**config.mk**
```make
export PLATFORM = asap7
export DESIGN_NAME = interrupt_sequencer_flat
export DESIGN_NICKNAME = d
export VERILOG_FILES = /design/src/rtl/interrupt_sequencer_if.sv /design/src/rtl/interrupt_sequencer.sv /design/src/flat_wrapper.sv
export SDC_FILE = /design/constraint.sdc
export NUM_CORES = 1
export LEC_CHECK = 0
export BUFFER_PORTS_ARGS = -buffer_cell BUFx2_ASAP7_75t_R
export CORE_UTILIZATION = 54
export CORNER = WC
export DETAILED_ROUTE_END_ITERATION = 16
export PLACE_DENSITY = 0.83
export REMOVE_ABC_BUFFERS = 1
export SYNTH_ARGS = -nofsm -noshare
export SYNTH_HDL_FRONTEND = slang
export SYNTH_SLANG_ARGS = --single-unit
```
**constraint.sdc**
```tcl
# times in ps, capacitances in fF
create_clock -name clk -period 720 [get_ports clk]
set_input_delay 36 -clock clk [delete_from_list [all_inputs] [get_ports clk]]
set_output_delay 36 -clock clk [all_outputs]
set_load 2 [all_outputs]
```
**src/rtl/interrupt_sequencer_if.sv**
```systemverilog
// Interrupt sequencer datapath bundle: cause/status/pc inputs from the pipeline
// and the SPR write port / PC redirect outputs back to it.
interface interrupt_sequencer_if #(
    parameter int NCAUSE = 23
);
    logic [NCAUSE-1:0] ca;
    logic [31:0]       sr;
    logic [31:0]       esr;
    logic [31:0]       epc;
    logic              eret;
    logic [31:0]       pc;
    logic [31:0]       next_pc;
    logic [31:0]       ea;
    logic              mode;

    logic              stall;
    logic              spr_we;
    logic [2:0]        spr_addr;
    logic [31:0]       spr_wdata;
    logic              pc_load;
    logic [31:0]       pc_target;
    logic              mode_out;
    logic              jisr;
    logic [4:0]        il;
    logic              busy;

    // slave: the sequencer itself; master: the pipeline / datapath side
    modport slave (
        input  ca, sr, esr, epc, eret, pc, next_pc, ea, mode,
        output stall, spr_we, spr_addr, spr_wdata, pc_load, pc_target,
               mode_out, jisr, il, busy
    );
    modport master (
        output ca, sr, esr, epc, eret, pc, next_pc, ea, mode,
        input  stall, spr_we, spr_addr, spr_wdata, pc_load, pc_target,
               mode_out, jisr, il, busy
    );
endinterface

```
**src/rtl/interrupt_sequencer.sv**
```systemverilog
// Interrupt/exception sequencer: saves ESR/ECA/EPC/EDATA/SR one per cycle through
// the single SPR port, vectors to the ISR, and handles eret restore.
//
// state   | meaning
// IDLE    | waiting for a pending cause or an eret
// S_ESR   | writing saved status into ESR
// S_ECA   | writing masked cause vector into ECA
// S_EPC   | writing return pc into EPC
// S_EDATA | writing effective address into EDATA
// VECTOR  | clearing SR, redirecting pc to the ISR, jisr pulse
// R_SR    | eret: restoring SR from ESR
// R_JUMP  | eret: jumping back to EPC, restoring mode
module interrupt_sequencer #(
    parameter int              NCAUSE       = 23,
    parameter int              NUM_INTERNAL = 7,
    parameter logic [31:0]     SISR_ADDR    = 32'h0000_0000,
    parameter logic [NCAUSE-1:0] RPT_MASK   = 'h18
) (
    input  logic                  clk,
    input  logic                  reset,
    interrupt_sequencer_if.slave  bus
);

    typedef enum logic [2:0] {
        IDLE, S_ESR, S_ECA, S_EPC, S_EDATA, VECTOR, R_SR, R_JUMP
    } state_t;

    state_t            state;
    logic [NCAUSE-1:0] mca;
    logic              pending;
    logic [4:0]        il_next;

    logic [31:0]       sr_q;
    logic [31:0]       mca_q;
    logic [31:0]       epc_q;
    logic [31:0]       ea_q;
    logic              mode_q;
    logic              saved_mode;

    always_comb begin
        mca = '0;
        for (int i = 0; i < NCAUSE; i++) begin
            mca[i] = (i < NUM_INTERNAL) ? bus.ca[i] : (bus.ca[i] & bus.sr[i]);
        end
    end

    assign pending = |mca;

    always_comb begin
        il_next = '0;
        for (int i = NCAUSE - 1; i >= 0; i--) begin
            if (mca[i]) il_next = 5'(i);
        end
    end

    // Outputs are registered for the state being entered, so they track state exactly.
    always_ff @(posedge clk) begin
        if (reset) begin
            state          <= IDLE;
            bus.stall      <= 1'b0;
            bus.spr_we     <= 1'b0;
            bus.spr_addr   <= '0;
            bus.spr_wdata  <= '0;
            bus.pc_load    <= 1'b0;
            bus.pc_target  <= '0;
            bus.mode_out   <= 1'b0;
            bus.jisr       <= 1'b0;
            bus.il         <= '0;
            bus.busy       <= 1'b0;
            sr_q           <= '0;
            mca_q          <= '0;
            epc_q          <= '0;
            ea_q           <= '0;
            mode_q         <= 1'b0;
            saved_mode     <= 1'b0;
        end else begin
            bus.stall     <= 1'b0;
            bus.spr_we    <= 1'b0;
            bus.spr_addr  <= '0;
            bus.spr_wdata <= '0;
            bus.pc_load   <= 1'b0;
            bus.jisr      <= 1'b0;
            bus.busy      <= 1'b0;
            case (state)
                IDLE: begin
                    if (pending) begin
                        sr_q          <= bus.sr;
                        mca_q         <= 32'(mca);
                        epc_q         <= RPT_MASK[il_next] ? bus.pc : bus.next_pc;
                        ea_q          <= bus.ea;
                        mode_q        <= bus.mode;
                        bus.il        <= il_next;
                        state         <= S_ESR;
                        bus.stall     <= 1'b1;
                        bus.busy      <= 1'b1;
                        bus.spr_we    <= 1'b1;
                        bus.spr_addr  <= 3'd1;
                        bus.spr_wdata <= bus.sr;
                    end else if (bus.eret && !bus.mode_out) begin
                        epc_q         <= bus.epc;
                        state         <= R_SR;
                        bus.stall     <= 1'b1;
                        bus.busy      <= 1'b1;
                        bus.spr_we    <= 1'b1;
                        bus.spr_addr  <= 3'd0;
                        bus.spr_wdata <= bus.esr;
                    end
                end
                S_ESR: begin
                    state         <= S_ECA;
                    bus.stall     <= 1'b1;
                    bus.busy      <= 1'b1;
                    bus.spr_we    <= 1'b1;
                    bus.spr_addr  <= 3'd2;
                    bus.spr_wdata <= mca_q;
                end
                S_ECA: begin
                    state         <= S_EPC;
                    bus.stall     <= 1'b1;
                    bus.busy      <= 1'b1;
                    bus.spr_we    <= 1'b1;
                    bus.spr_addr  <= 3'd3;
                    bus.spr_wdata <= epc_q;
                end
                S_EPC: begin
                    state         <= S_EDATA;
                    bus.stall     <= 1'b1;
                    bus.busy      <= 1'b1;
                    bus.spr_we    <= 1'b1;
                    bus.spr_addr  <= 3'd4;
                    bus.spr_wdata <= ea_q;
                end
                S_EDATA: begin
                    state         <= VECTOR;
                    bus.stall     <= 1'b1;
                    bus.busy      <= 1'b1;
                    bus.spr_we    <= 1'b1;
                    bus.spr_addr  <= 3'd0;
                    bus.spr_wdata <= '0;
                    bus.pc_load   <= 1'b1;
                    bus.pc_target <= SISR_ADDR;
                    bus.jisr      <= 1'b1;
                end
                VECTOR: begin
                    state        <= IDLE;
                    bus.mode_out <= 1'b0;
                    saved_mode   <= mode_q;
                end
                R_SR: begin
                    state         <= R_JUMP;
                    bus.stall     <= 1'b1;
                    bus.busy      <= 1'b1;
                    bus.pc_load   <= 1'b1;
                    bus.pc_target <= epc_q;
                end
                R_JUMP: begin
                    state        <= IDLE;
                    bus.mode_out <= saved_mode;
                end
                default: state <= IDLE;
            endcase
        end
    end

endmodule

```
**src/flat_wrapper.sv**
```systemverilog
// flat-port wrapper written by rule: the top's interface ports become plain ports
module interrupt_sequencer_flat 
#(
    parameter int              NCAUSE       = 23,
    parameter int              NUM_INTERNAL = 7,
    parameter logic [31:0]     SISR_ADDR    = 32'h0000_0000,
    parameter logic [NCAUSE-1:0] RPT_MASK   = 'h18
)
  (clk, reset, bus_ca, bus_sr, bus_esr, bus_epc, bus_eret, bus_pc, bus_next_pc, bus_ea, bus_mode, bus_stall, bus_spr_we, bus_spr_addr, bus_spr_wdata, bus_pc_load, bus_pc_target, bus_mode_out, bus_jisr, bus_il, bus_busy);
  interrupt_sequencer_if #(.NCAUSE(NCAUSE)) bus_i ();
  input  logic clk;
  input  logic reset;
  input wire logic [$bits(bus_i.ca)-1:0] bus_ca;
  input wire logic [$bits(bus_i.sr)-1:0] bus_sr;
  input wire logic [$bits(bus_i.esr)-1:0] bus_esr;
  input wire logic [$bits(bus_i.epc)-1:0] bus_epc;
  input wire logic [$bits(bus_i.eret)-1:0] bus_eret;
  input wire logic [$bits(bus_i.pc)-1:0] bus_pc;
  input wire logic [$bits(bus_i.next_pc)-1:0] bus_next_pc;
  input wire logic [$bits(bus_i.ea)-1:0] bus_ea;
  input wire logic [$bits(bus_i.mode)-1:0] bus_mode;
  output wire logic [$bits(bus_i.stall)-1:0] bus_stall;
  output wire logic [$bits(bus_i.spr_we)-1:0] bus_spr_we;
  output wire logic [$bits(bus_i.spr_addr)-1:0] bus_spr_addr;
  output wire logic [$bits(bus_i.spr_wdata)-1:0] bus_spr_wdata;
  output wire logic [$bits(bus_i.pc_load)-1:0] bus_pc_load;
  output wire logic [$bits(bus_i.pc_target)-1:0] bus_pc_target;
  output wire logic [$bits(bus_i.mode_out)-1:0] bus_mode_out;
  output wire logic [$bits(bus_i.jisr)-1:0] bus_jisr;
  output wire logic [$bits(bus_i.il)-1:0] bus_il;
  output wire logic [$bits(bus_i.busy)-1:0] bus_busy;
  assign bus_i.ca = bus_ca;
  assign bus_i.sr = bus_sr;
  assign bus_i.esr = bus_esr;
  assign bus_i.epc = bus_epc;
  assign bus_i.eret = bus_eret;
  assign bus_i.pc = bus_pc;
  assign bus_i.next_pc = bus_next_pc;
  assign bus_i.ea = bus_ea;
  assign bus_i.mode = bus_mode;
  assign bus_stall = bus_i.stall;
  assign bus_spr_we = bus_i.spr_we;
  assign bus_spr_addr = bus_i.spr_addr;
  assign bus_spr_wdata = bus_i.spr_wdata;
  assign bus_pc_load = bus_i.pc_load;
  assign bus_pc_target = bus_i.pc_target;
  assign bus_mode_out = bus_i.mode_out;
  assign bus_jisr = bus_i.jisr;
  assign bus_il = bus_i.il;
  assign bus_busy = bus_i.busy;
  interrupt_sequencer #(.NCAUSE(NCAUSE), .NUM_INTERNAL(NUM_INTERNAL), .SISR_ADDR(SISR_ADDR), .RPT_MASK(RPT_MASK)) u_core (.clk(clk), .reset(reset), .bus(bus_i));
endmodule
```
==> flow_metrics.tcl <==
set metrics [dict create \
    outcome "finished, final reports clean" \
    period_share_pct 80.8 \
    vias_per_cell 7.31 \
    skew_ps 8.68 \
    grt_overflow 0 \
    final_nets 1754 \
    clk_pin_slew_ps 26 \
    wl_m2_mm 1.21 \
    max_stage_delay_ps 134 \
    place_area_um2 145 \
    slew_headroom_pct 21.6 \
    ir_drop_mv 1.54 \
    power_mw 0.597 \
    cp_slowest_cell "OR3x1" \
    die_h_um 17.8 \
    grt_pass1_wl_mm 5.75 \
    crit_type "flip-flop to flip-flop" \
    synth_top_cell_area_share_pct 36.7 \
    cts_tree "done" \
    syn_area_um2 134 \
    cp_data_required_time_ps 840 \
    hold_ws_ps 5.37 \
    numPortBuffers 296 \
    antenna_cells 0 \
    num_vias 12200 \
    worstPathArrival_ps 702 \
    clk_latency_ps 127 \
    first_global_vias 11400 \
    cts_buffers 17 \
    clkSinkCount 169 \
    gp_congestion 0.623 \
    hold_viol 0 \
    core_area_um2 246 \
    cp_max_fo 25 \
    critPathLaunchType "flip-flop" \
    area_growth_pct 27.2 \
    period_needed_ps 582 \
    ys_top_cells_by_area "DFFHQNx1 (37%), OA211x2 (9.5%), BUFx2 (8.4%)" \
    rows 58 \
    drtPass1Iterations 4 \
    root_buffer "BUFx4" \
    drive_above_1_share_pct 54.7 \
    cp-end-kind "flip-flop" \
    antenna_left 0 \
    dieArea_um2 316 \
    setup_viol_count_final 0 \
    io_pins 297 \
    powerDensity_nw_per_um2 3490 \
    yosys_warnings 1 \
    synth_area_per_cell_um2 0.119 \
    min_path_type "input pin to flip-flop" \
    drtIter0Drc 341 \
    max_cap_viol_count 0 \
    die_w_um 17.8 \
    m4WireLength_um 573 \
    grt_setup_unrepaired "false" \
    design_area_um2 171 \
    fillers 1135 \
    synth_seq_area_share_pct 36.7 \
    wl_per_cell_um 2.31 \
    fmax_mhz 1720 \
    worst_pin_slew_ps 251 \
    final_common_cell "BUFx2" \
    route.detailed.drc 0 \
    grt_max_degree 54 \
    path_common_cell "BUFx2" \
    yosys.area.top_type "DFFHQNx1" \
    totalWireLength_mm 3.84 \
    synthCells 1129 \
    layout_common_cells "BUFx2 (587), DFFHQNx1 (166), INVx1 (154)" \
    cts_htree_levels 4 \
    track_usage_pct 14.2 \
    start_util_pct 54.6 \
    cts_buffer_depth 2 \
    drv_slew 0 \
    route.m3.wl_mm 1.84 \
    p_leak_nw 2110 \
    crit_chain "BUFx2, OR3x1, OAI22x1, AO221x1, BUFx2, AND2x2, BUFx2" \
    hpwlAfterDp_mm 2.47 \
    ys_types 30 \
    ys_ff_latch 169 \
]
[area by class of cell]
class                           instances  area [µm²]  area share [%]
Multi-Input combinational cell        598        61.9            36.2
Sequential cell                       169        49.3            28.9
Timing Repair Buffer                  593        43.4            25.4
Inverter                              156        6.87            4.02
Clock buffer                           21        4.24            2.48
Tap cell                              116        3.38            1.98
Clock inverter                         11        1.81            1.06
[per-layer routing]
layer | GRT usage (%) | vias to the layer above | part of all wire [%]
M7 | 0 | - | 0
M6 | 0 | 0 | 0
M5 | 5.39 | 0 | 5.6
M4 | 4.98 | 221 | 15
M3 | 28.9 | 1171 | 48
M2 | 30.3 | 6186 | 32
M1 | - | 4578 | -
[flip-flops by register name, summed over array words and instances (netlist names)]
register              flops
u_core.bus.pc_target     32
u_core.bus.spr_wdata     32
u_core.ea_q              32
u_core.epc_q             32
u_core.mca_q             23
u_core.bus.il             5
u_core.bus.spr_addr       3
u_core.state              3
u_core.bus.jisr           1
u_core.bus.mode_out       1
u_core.bus.pc_load        1
u_core.bus.spr_we         1
u_core.bus.stall          1
u_core.mode_q             1
u_core.saved_mode         1
[synth_stat cells]
cell type	instances
AO221x1	66
AOI211x1	1
AO22x1	3
BUFx6f	10
AO32x1	33
NOR2x1	43
OA21x2	19
AND3x1	6
INVx1	156
OAI21x1	1
DFFHQNx1	169
NAND2x2	1
OAI22x1	9
AO222x2	1
OR4x1	6
XOR2x2	1
AND2x2	78
AND2x4	1
AO21x1	63
BUFx3	42
AO21x2	1
OR2x2	1
AND3x2	1
BUFx2	154
AND5x1	1
OR3x1	69
OA211x2	110
AND4x1	3
AOI21x1	2
NAND2x1	78
[worst max-delay path, delay by kind of cell (launching register included)]
family / cells / cell delay [ps]
simple gates: 2 / 163
buf+inv: 3 / 177
flops: 1 / 125
compound gates: 2 / 102
[worst paths after layout]
| path | start | end | slack [ps] | depth (start not counted) |
|---|---|---|---|---|
| setup / recovery | u_core.state[0] | u_core.bus.spr_wdata[26] | 138 | 7 |
| hold / removal | bus_sr[21] | u_core.mca_q[21] | 5 | 4 |
| setup reg to reg | u_core.state[0] | u_core.bus.spr_wdata[26] | 138 | 7 |
| hold reg to reg | u_core.mode_q | u_core.saved_mode | 97 | 2 |
[stage by stage]
| step | utilization, % | setup slack, ps | setup TNS, ps | cells |
|---|---|---|---|---|
| 2_1_floorplan | - | -340 | -38552 | 923 |
| 3_3_place_gp | 58.9 | 122 | 0 | 1359 |
| 3_5_place_dp | 58.9 | 115 | 0 | 1359 |
| 4_1_cts | 69.1 | 153 | 0 | 1652 |
| 5_1_grt | 69.5 | 125 | 0 | 1664 |
| 6_report | 69.5 | 138 | 0 | 1664 |
[repair_timing]
| item | CTS | global route |
|---|---|---|
| hold endpoints to repair | 116 | 12 |
| setup endpoints to repair | 0 | 0 |
| resized for setup | 0 | 0 |
| setup buffers | 0 | 0 |
| hold buffers | 261 | 12 |
[where the power goes]
part | internal (mW) | switching, mW
clock network | 0.104 | 0.0922
registers | 0.245 | 0.0106
logic | 0.0803 | 0.0630
[cells by family after synthesis]
group           share of synthesized area [%]
flops                                    36.7
buf+inv                                  17.3
compound gates                           27.0
simple gates                             19.0
xor+xnor                                0.119
(Power assumes the default switching activity.)
